[src/rtl/vga_sync_gen.sv]
// Purpose : VGA pixel-timing generator: h/v counters, sync pulses, blanking/start qualifiers.
// Latency : every output is a register; decoded flags describe the hpos/vpos shown in the same cycle.
// Backpr. : none; pix_en gates the whole state, and all outputs hold while it is low.
//
// Ports:
//   clk         system/pixel clock
//   reset       asynchronous active-low reset; parks the counters on the last pixel of a frame
//   pix_en      pixel-rate enable; state advances only on edges where it is 1
//   hpos/vpos   current column (0..H_TOTAL-1) / line (0..V_TOTAL-1)
//   hsync/vsync sync pulses, active level SYNC_POL
//   display_on  visible-area qualifier
//   line_start  high while hpos==0
//   frame_start high while hpos==0 and vpos==0
//   vblank      high while vpos>=V_DISPLAY
module vga_sync_gen #(
    parameter int H_DISPLAY = 640,
    parameter int H_FRONT   = 16,
    parameter int H_SYNC    = 96,
    parameter int H_BACK    = 48,
    parameter int V_DISPLAY = 480,
    parameter int V_FRONT   = 10,
    parameter int V_SYNC    = 2,
    parameter int V_BACK    = 33,
    parameter bit SYNC_POL  = 1'b0,
    parameter int HW        = 10,
    parameter int VW        = 10
) (
    input  logic          clk,
    input  logic          reset,
    input  logic          pix_en,
    output logic [HW-1:0] hpos,
    output logic [VW-1:0] vpos,
    output logic          hsync,
    output logic          vsync,
    output logic          display_on,
    output logic          line_start,
    output logic          frame_start,
    output logic          vblank
);

    localparam int H_TOTAL  = H_DISPLAY + H_FRONT + H_SYNC + H_BACK;
    localparam int V_TOTAL  = V_DISPLAY + V_FRONT + V_SYNC + V_BACK;
    localparam int HS_START = H_DISPLAY + H_FRONT;
    localparam int HS_END   = HS_START + H_SYNC - 1;
    localparam int VS_START = V_DISPLAY + V_FRONT;
    localparam int VS_END   = VS_START + V_SYNC - 1;

    localparam logic [HW-1:0] H_LAST  = HW'(H_TOTAL - 1);
    localparam logic [VW-1:0] V_LAST  = VW'(V_TOTAL - 1);
    localparam logic [HW-1:0] H_VIS   = HW'(H_DISPLAY);
    localparam logic [VW-1:0] V_VIS   = VW'(V_DISPLAY);
    localparam logic [HW-1:0] HS_LO   = HW'(HS_START);
    localparam logic [HW-1:0] HS_HI   = HW'(HS_END);
    localparam logic [VW-1:0] VS_LO   = VW'(VS_START);
    localparam logic [VW-1:0] VS_HI   = VW'(VS_END);

    logic [HW-1:0] h_nxt;
    logic [VW-1:0] v_nxt;
    logic          hsync_nxt;
    logic          vsync_nxt;
    logic          display_on_nxt;
    logic          line_start_nxt;
    logic          frame_start_nxt;
    logic          vblank_nxt;

    // Decode from the next counter values so the registered flags line up
    // with the registered counters without a cycle of lag.
    always_comb begin
        h_nxt = hpos + HW'(1);
        v_nxt = vpos;
        if (hpos == H_LAST) begin
            h_nxt = '0;
            v_nxt = (vpos == V_LAST) ? '0 : vpos + VW'(1);
        end

        hsync_nxt       = (h_nxt >= HS_LO && h_nxt <= HS_HI) ? SYNC_POL : ~SYNC_POL;
        // v_nxt only moves at the line wrap, so vsync is inherently line-aligned.
        vsync_nxt       = (v_nxt >= VS_LO && v_nxt <= VS_HI) ? SYNC_POL : ~SYNC_POL;
        display_on_nxt  = (h_nxt < H_VIS) && (v_nxt < V_VIS);
        line_start_nxt  = (h_nxt == '0);
        frame_start_nxt = (h_nxt == '0) && (v_nxt == '0);
        vblank_nxt      = (v_nxt >= V_VIS);
    end

    // Reset values match the decode of (H_TOTAL-1, V_TOTAL-1), so the first
    // enabled edge after release is an ordinary wrap into (0,0).
    always_ff @(posedge clk or negedge reset) begin
        if (!reset) begin
            hpos        <= H_LAST;
            vpos        <= V_LAST;
            hsync       <= ~SYNC_POL;
            vsync       <= ~SYNC_POL;
            display_on  <= 1'b0;
            line_start  <= 1'b0;
            frame_start <= 1'b0;
            vblank      <= 1'b1;
        end else if (pix_en) begin
            hpos        <= h_nxt;
            vpos        <= v_nxt;
            hsync       <= hsync_nxt;
            vsync       <= vsync_nxt;
            display_on  <= display_on_nxt;
            line_start  <= line_start_nxt;
            frame_start <= frame_start_nxt;
            vblank      <= vblank_nxt;
        end
    end

endmodule

[config.mk]
export PLATFORM = asap7
export DESIGN_NAME = vga_sync_gen
export DESIGN_NICKNAME = d
export VERILOG_FILES = /design/src/rtl/vga_sync_gen.sv
export SDC_FILE = /design/constraint.sdc
export NUM_CORES = 1
export LEC_CHECK = 0
export BUFFER_PORTS_ARGS = -buffer_cell BUFx4_ASAP7_75t_R
export CORE_ASPECT_RATIO = 1.5
export CORE_MARGIN = 2
export CORE_UTILIZATION = 51
export CORNER = BC
export CTS_CLUSTER_DIAMETER = 5
export DETAILED_ROUTE_END_ITERATION = 8
export GPL_TIMING_DRIVEN = 1
export PLACE_DENSITY = 0.77
export SYNTH_ARGS = -nofsm -noshare
export SYNTH_HDL_FRONTEND = slang
export SYNTH_SLANG_ARGS = --single-unit
[constraint.sdc]
# times in ps, capacitances in fF
create_clock -name clk -period 250 [get_ports clk]
set_input_delay 25 -clock clk [delete_from_list [all_inputs] [get_ports clk]]
set_output_delay 25 -clock clk [all_outputs]
set_load 1 [all_outputs]
## After elaboration in Yosys (flattened, before gate mapping)

Cells that the tools add are included.

- Register bits: 26
- Latch bits: 0
- RAM bits: 0
- Bits in read-only memories: 0
- Output and inout bits: 26
- Memories kept: 0

- Add/subtract/negate cells: 2
- $mul: 0
- Div/mod/pow operators: 0
- Magnitude comparators: 7
- Eq/ne operators: 2
- Shift-type cells: 0
- Muxes and demuxes: 5
- Bitwise gates (word level): 0
- Reductions and logical operators: 6

Operators with widths:

| cell | number |
|---|---|
| 10-bit 2-to-1 mux | 3 |
| 10-bit by 1-bit adder with 10-bit output (second input constant) | 2 |
| 10-bit equality test (second input constant) | 2 |
| 10-bit by 9-bit >= comparator with 1-bit output (second input constant) | 2 |
| 10-bit zero test | 2 |
| 10-bit >= comparator (second input constant) | 1 |
| 10-bit less-or-equal comparator (second input constant) | 1 |
| 10-bit by 9-bit less-or-equal comparator with 1-bit output (second input constant) | 1 |
| 10-bit less-than comparator (second input constant) | 1 |
| 10-bit by 9-bit less-than comparator with 1-bit output (second input constant) | 1 |
| 1-bit logical AND | 4 |
| 1-bit 2-to-1 mux | 2 |

## Longest topological paths before layout

Gate-level depths: netlist of the first run.

- Depth after elaboration: 6
- Gate-level depth with buffers: 8

## Least setup slack after synthesis of the first run

No wires, ideal clock.

- Path kind: reg-to-reg
- From: register hpos[4]
- To: register vblank
- Data arrival time: 232.3 ps
- Required time: 234.9 ps
- Setup slack: 2.7 ps
- Stages on the path, launching flop included: 9
- Buffers on the path: 2
- Clock period less this slack: 247.3 ps
- Cell sequence: DFFASRHQNx1 > OR5x1 > BUFx3 > OR4x1 > BUFx6f > XNOR2x1 > OR5x1 > OA211x2 > AOI21x1

- Word-level cells in the longest chain between the ends: 3

Ends and longest elaborated chain:

| item | line | RTL |
|---|---|---|
| start, declared | 31 | `output logic [HW-1:0] hpos,` |
| start signal, assigned | 98 | `hpos <= h_nxt;` |
| 10-bit equality test | 71 | `if (hpos == H_LAST) begin` |
| 10-bit 2-to-1 mux | 71 |  |
| 10-bit by 9-bit >= comparator with 1-bit output | 82 | `vblank_nxt = (v_nxt >= V_VIS);` |
| end signal, assigned | 105 | `vblank <= vblank_nxt;` |
| end, declared | 38 | `output logic vblank` |

No other way between the ends.
A chain may end at the register's enable or synchronous reset.

## Worst setup path in the final report of the first run

Ends and elaborated chain as after synthesis.

==> results of run 1 <==
cells by family after synthesis:
logic type,Yosys count,share of synthesized area
AND/OR/NAND/NOR,66,0.264
other,1,0.00180
buffers and inverters,37,0.0814
XOR/XNOR,11,0.0736
flip-flops,26,0.405
AO/OA/AOI/OAI,39,0.175
metal layers:
layer | vias to the layer above | GRT usage
M1 | 717 | -
M2 | 1020 | 0.0983
M3 | 79 | 0.126
M4 | 15 | 0.0187
M5 | 0 | 0.0122
M6 | 0 | 0
M7 | - | 0
report_power, final:
group	switching, mW	internal (mW)	leakage [nW]	total, mW
Clock	0.0479	0.0345	0.283	0.0825
Sequential	0.0373	0.222	3.11	0.259
Combinational	0.233	0.298	15.6	0.531
state kept, by name, summed over array words and instances (netlist names):
signal and flops:
frame_start 1, hsync 1, display_on 1, vpos 10, line_start 1, vblank 1
hpos 10, vsync 1
metrics by stage:
stage,power [mW],utilization,std cells
2_1_floorplan,0.612,-,205
3_3_place_gp,0.794,0.691,305
3_5_place_dp,0.798,0.691,305
4_1_cts,0.878,0.702,310
5_1_grt,0.907,0.702,310
6_report,0.873,0.702,310
layout by cell type, fill, tap and decap left out, types with 4 or more instances in the layout:
| cell type | synthesis | routed |
|---|---|---|
| AND2x2 | 10 | 10 |
| AO21x1 | 9 | 9 |
| AOI21x1 | 5 | 5 |
| BUFx2 | 6 | 4 |
| BUFx3 | 2 | 21 |
| BUFx4 | 0 | 28 |
| DFFASRHQNx1 | 26 | 26 |
| INVx1 | 28 | 28 |
| NAND2x1 | 6 | 6 |
| NOR2x1 | 5 | 5 |
| OA21x2 | 12 | 12 |
| OAI21x1 | 5 | 5 |
| OR2x2 | 10 | 10 |
| OR3x1 | 8 | 8 |
| OR4x1 | 6 | 6 |
| OR5x1 | 4 | 4 |
| TIEHIx1 | 1 | 26 |
| XNOR2x2 | 9 | 9 |
path summary, 6_finish.rpt:
| kind | startpoint | endpoint | slack, ps | cells past startpoint |
|---|---|---|---|---|
| max in group asynchronous | reset | hpos[3]$_DFFE_PN1P_ | 212 | 2 |
| min in group clk | pix_en | vpos[9]$_DFFE_PN1P_ | 6 | 2 |
| hold reg to reg | vsync$_DFFE_PN1P_ | vsync$_DFFE_PN1P_ | 39 | 1 |
| hold / removal | reset | vpos[8]$_DFFE_PN0P_ | 1 | 2 |
| setup / recovery | hpos[4]$_DFFE_PN1P_ | vblank$_DFFE_PN1P_ | 18 | 6 |
| setup reg to reg | hpos[4]$_DFFE_PN1P_ | vblank$_DFFE_PN1P_ | 18 | 6 |
cell type report:
type	instances	area [um2]
tie	26	1.14
multi-input combinational	116	12.5
fill	246	13.4
clock buffer	4	0.394
inverter	28	1.22
timing repair buffer	50	4.77
tap	60	1.75
sequential	26	9.86
==> summary.md, run 1 <==
| Metric | Value |
|---|---|
| Run status | `completed` |
| Clock slew seen by the registers of the worst setup and hold paths | `35 ps` |
| Largest net degree at the start of global routing | `27` |
| Worst hold path class | `in -> async` |
| Die ar. | `120 um2` |
| Clock skew | `4.66 ps` |
| Die Ht | `12.5 um` |
| Pleak | `about 19 nW` |
| Via count | `1831` |
| Critical Path AT | `approximately 260 ps` |
| Num Clock Sinks | `26` |
| Synth unique cells | `33` |
| Critical-path maximum fanout | `5` |
| Warnings from Yosys | `1` |
| I/O pin total | `29` |
| Power Dens Cells | `between 20000 and 30000 mW/mm2` |
| Vias/cell | `5.91` |
| Final period util | `0.927` |
| Fmax achieved | `between 4000 and 5000 MHz` |
| Routed length per placed instance | `approximately 1.6 um` |
| Crit-path leading delay family | `simple AND/OR/NAND/NOR gates` |
| Drt drc | `0` |
| Max incr delay on CP | `48 ps` |
| Number of synthesized register bits | `26` |
| # diodes | `0` |
| Most area-consuming cells after synthesis | `DFFASRHQNx1 (40%), XNOR2x2 (5.9%), INVx1 (5.0%)` |
| M3 WL | `280 um` |
| Clk Latency, worst-skew pair | `approximately 40 ps` |
| Relative slew slack | `0.803` |
| CTS Root Cell | `BUFx2` |
| Number of global-route vias before repair | `1788` |
| TritonCTS Buffers | `3` |
| Clock tree buffer depth | `2` |
| Setup TNS | `0 ps` |
| 1st-iter DRT viols | `26` |
| H-tree depth | `1` |
| Count of final setup violators | `0` |
| Post-DP HPWL | `413 um` |
| Sequential area share after synthesis | `0.405` |
| Post-synthesis area per instance | `0.135 um2` |
| Layout cell share with drive strength beyond 1 | `0.416` |
| Wirelength, routed | `502 um` |
| Post-route ant nets | `0` |
| Hold Slack | `1.29 ps` |
| Post-CTS resize count | `0` |
| CTS tree | `done` |
| Post-synth top area share | `0.405` |
| Nets | `254` |
| Crit start category | `flop` |
| Routed M2 length | `168 um` |
| Most numerous cell in the Yosys netlist | `INVx1` |
| Post-synthesis async set-or-reset flop share | `1.00` |
| Max-slew violations | `0` |
| Worst path cell trace | `OR5x1 > OR4x1 > OR4x2 > XNOR2x1 > OA211x2 > AOI21x1` |
| Worst endpoint required time | `279 ps` |
| Area of the core | `45.1 um2` |
| Initial core utilization | `0.541` |
| First-pass GRT wire length | `844 um` |
| M4 wire len | `41 um` |
| Most used flip-flop cell after synthesis | `DFFASRHQNx1` |
| IO buf count | `28` |
| Max-Cap Viols | `0` |
| Worst-Margin Slew | `~63 ps` |
| Max layer used | `M5` |
| Setup CP Type | `reg -> reg` |
| CP bufs+invs | `0` |
| # rows | `30` |
| Post-CTS setup buffers | `0` |
| Worst IR Drop VDD | `9010 uV` |
| Syn Inst Count | `180` |
| Initial DRT Pass Iterations | `4` |
| Gr usage total | `0.0534` |
| CP Capture Type | `flop` |
| Synth top cells by count | `INVx1 (28), DFFASRHQNx1 (26), OA21x2 (12)` |
| Dpl ws | `roughly 21 ps` |
| Final RePlAce weighted congestion | `~0.55` |
| Remaining global-route overflow | `0` |
| Yosys top cell by area | `DFFASRHQNx1` |
| Post-Syn Area | `24.4 um2` |
| Setup ws final | `18.2 ps` |
| Final Hold Viols | `0` |
| Fin area | `about 32 um2` |
| Area grow syn2layout | `29.7%` |
| Worst path slowest cell | `DFFASRHQNx1` |
| Hold bufs inserted after CTS | `1` |
| RSZ-0062 raised after global routing | `false` |
| Placed Instance Area | `31.1 um2` |
| Minimum clock period | `232 ps` |
| Die width | `~9.6 um` |
Note: power is estimated with default switching activity, not from simulation.
==> run 2: changes to the inputs <==
- CORE_MARGIN: 2 -> default
- SETUP_SLACK_MARGIN: default -> 20.0
==> run 2 against run 1 <==
Against the previous run: non-clock buffer count down 1; cell area hardly changed; routed wire length down 4.6%; total power fell by 0.77%; clock power shrank 16%; sequential power is essentially flat; combinational power grew 2%; via count increased by 0.27%; critical path type unchanged; largest cell class unchanged.
==> summary.md, run 2 (synthesis gave the netlist of run 1 again) <==
| Metric | Value |
|---|---|
| Run status | `completed` |
| Combinational power share | `0.622 (+0.014)` |
| Clock network fraction of total power | `0.080 (-0.014)` |
| Minimum clock period | `228 ps (-3.90 ps)` |
| Post-DP HPWL | `389 um (-6.0%)` |
| Worst endpoint required time | `277 ps (about the same)` |
| I/O pin total | `29 (unchanged)` |
| # rows | `31 (+3.3%)` |
| Inst Count DP | `304 (-0.33%)` |
| Area of the core | `47.0 um2 (+4.3%)` |
| Final period util | `0.911 (-0.0156)` |
| M3 WL | `287 um (+2.5%)` |
| Via count | `1836 (+0.27%)` |
| Layout cell share with drive strength beyond 1 | `0.422 (+0.00569)` |
| Worst R2R Start | `hpos[4]$_DFFE_PN1P_` |
| Die width | `7.64 um (-21%)` |
| Crit start category | `flop` |
| RSZ-0062 raised after global routing | `true` |
| Int Pwr | `0.542 mW (-2.2%)` |
| H-tree depth | `1 (unchanged)` |
| Relative slew slack | `0.821 (+0.0173)` |
| Critical-path maximum fanout | `4 (-1)` |
| Worst IR Drop VDD | `9490 uV (+5.4%)` |
| Post-route ant nets | `0 (unchanged)` |
| Initial DRT Pass Iterations | `2 (-2)` |
| Wirelength, routed | `479 um (-4.6%)` |
| 1st-iter DRT viols | `42 (+62%)` |
| Routed length per placed instance | `1.54 um (-4.9%)` |
| Tot Pwr | `0.867 mW (-0.77%)` |
| Switching share of power | `0.374 (+0.00920)` |
| M4 wire len | `35 um (-15%)` |
| Vias/cell | `5.90 (about the same)` |
| Top Registers | `hpos (10), vpos (10)` |
| Max-Cap Viols | `0 (unchanged)` |
| Worst-Margin Slew | `57.4 ps (-5.54 ps)` |
| Final RePlAce weighted congestion | `0.501 (-9.2%)` |
| Num Clock Sinks | `26 (unchanged)` |
| Initial core utilization | `0.518 (-0.0225)` |
| Drt drc | `0 (unchanged)` |
| R2R cell count | `6 (unchanged)` |
| Worst hold path class | `in -> async` |
| Clk Latency, worst-skew pair | `39 ps (about the same)` |
| Critical Path AT | `255 ps (-5 ps)` |
| Max-slew violations | `0 (unchanged)` |
| NetSw | `0.324 mW (+1.7%)` |
| Routed M2 length | `140 um (-17%)` |
| Count of final setup violators | `0 (unchanged)` |
| Fmax achieved | `4390 MHz (+1.7%)` |
| Setup CP Type | `reg -> reg` |
| Gr usage total | `0.0773 (+0.0239)` |
| Crit path from | `hpos[4]$_DFFE_PN1P_` |
| Largest net degree at the start of global routing | `27 (unchanged)` |
| TritonCTS Buffers | `3 (unchanged)` |
| Layout fillers | `282 (+15%)` |
| Clock tree buffer depth | `2 (unchanged)` |
| IO buf count | `28 (unchanged)` |
| Fin util | `0.673 (-0.0289)` |
| Pleak | `18.8 nW (-0.69%)` |
| Power Dens Cells | `27400 mW/mm2 (-0.82%)` |
| Reg power frac | `0.298 (about the same)` |
| Die ar. | `80.0 um2 (-33%)` |
| CTS tree | `done` |
| Die Ht | `10.5 um (-16%)` |
| CP Capture Type | `flop` |
| Final Hold Viols | `0 (unchanged)` |
| Nets | `253 (-0.39%)` |
| # diodes | `0 (unchanged)` |
| Most frequent cells in the layout | `INVx1 (28), BUFx4 (28), DFFASRHQNx1 (26), TIEHIx1 (26), BUFx3 (20)` |
| Area grow syn2layout | `29.8% (about the same)` |
| Remaining global-route overflow | `0 (unchanged)` |
| CTS Root Cell | `BUFx2` |
| Clock skew | `4.43 ps (-0.229 ps)` |
| Setup TNS | `0 ps (unchanged)` |
| First-pass GRT wire length | `814 um (-3.6%)` |
| Clock slew seen by the registers of the worst setup and hold paths | `34 ps (about the same)` |
| Non-Filler Instances | `311 (+0.32%)` |
| Number of global-route vias before repair | `1833 (+2.5%)` |
## run 2: cell count changes in the layout (fill, tap and decap cells not counted), sizes merged
cell / previous run / this run
INV: 28 / 29
BUF: 54 / 52
## run 2: worst paths after layout
path                                     endpoint  slack (ps)
min                        line_start$_DFFE_PN0P_           2
max in group asynchronous       hsync$_DFFE_PN1P_         213
max reg2reg                    vblank$_DFFE_PN1P_          22
min reg2reg                     hsync$_DFFE_PN1P_          38
max                            vblank$_DFFE_PN1P_          22
min in group clk              vpos[9]$_DFFE_PN1P_           6
## run 2: critical path, cell delays in order, from the launching register on
cell and delay [ps]:
DFFASRHQNx1 48, OR5x1 42, OR4x2 37, OR4x2 37, XNOR2x1 19, OA211x2 25, AOI21x1 9
## run 2: power by group through the flow
| stage | Combinational [mW] | Clock, mW | Sequential [mW] |
|---|---|---|---|
| finish | 0.539 | 0.0691 | 0.258 |
| global route | 0.563 | 0.0737 | 0.262 |
| CTS | 0.538 | 0.0692 | 0.259 |
| detailed placement | 0.534 | 0 | 0.263 |
| global placement | 0.530 | 0 | 0.262 |
| floorplan | 0.331 | 0 | 0.281 |
## run 2: metal layers
layer / share of wire / track usage
M5: 0.033 / 0.0224
M6: 0 / 0
M4: 0.073 / 0.0175
M7: 0 / 0
M3: 0.60 / 0.190
M2: 0.29 / 0.138
## run 2: stage by stage
stage / hold slack [ps] / setup WS, ps / area [um2]
detailed placement: 36.1 / 14.1 / 30.9
finish: 1.70 / 22.1 / 31.6
global placement: 36.0 / 15.9 / 30.9
global route: 0.747 / 17.3 / 31.6
CTS: 3.52 / 18.3 / 31.5
floorplan: -0.792 / 3.56 / 25.5
## run 2: area by class of cell
| class | count | area [um2] | share of cell area |
|---|---|---|---|
| well taps | 62 | 1.81 | 0.0572 |
| repair buffers | 49 | 4.68 | 0.148 |
| clock inverters | 1 | 0.0729 | 0.00231 |
| tie cells | 26 | 1.14 | 0.0360 |
| flip-flops and latches | 26 | 9.86 | 0.312 |
| inverters | 28 | 1.22 | 0.0387 |
| multi-input cells | 116 | 12.6 | 0.399 |
| clock buffers | 3 | 0.219 | 0.00692 |
## run 2: timing repair
item	in CTS	in global routing
hold buffers	1	0
setup endpoints to repair	4	5
pin swaps	4	3
endpoints found under the hold margin	18	0
resized for setup	1	1
setup buffers	2	0
gates cloned	0	0
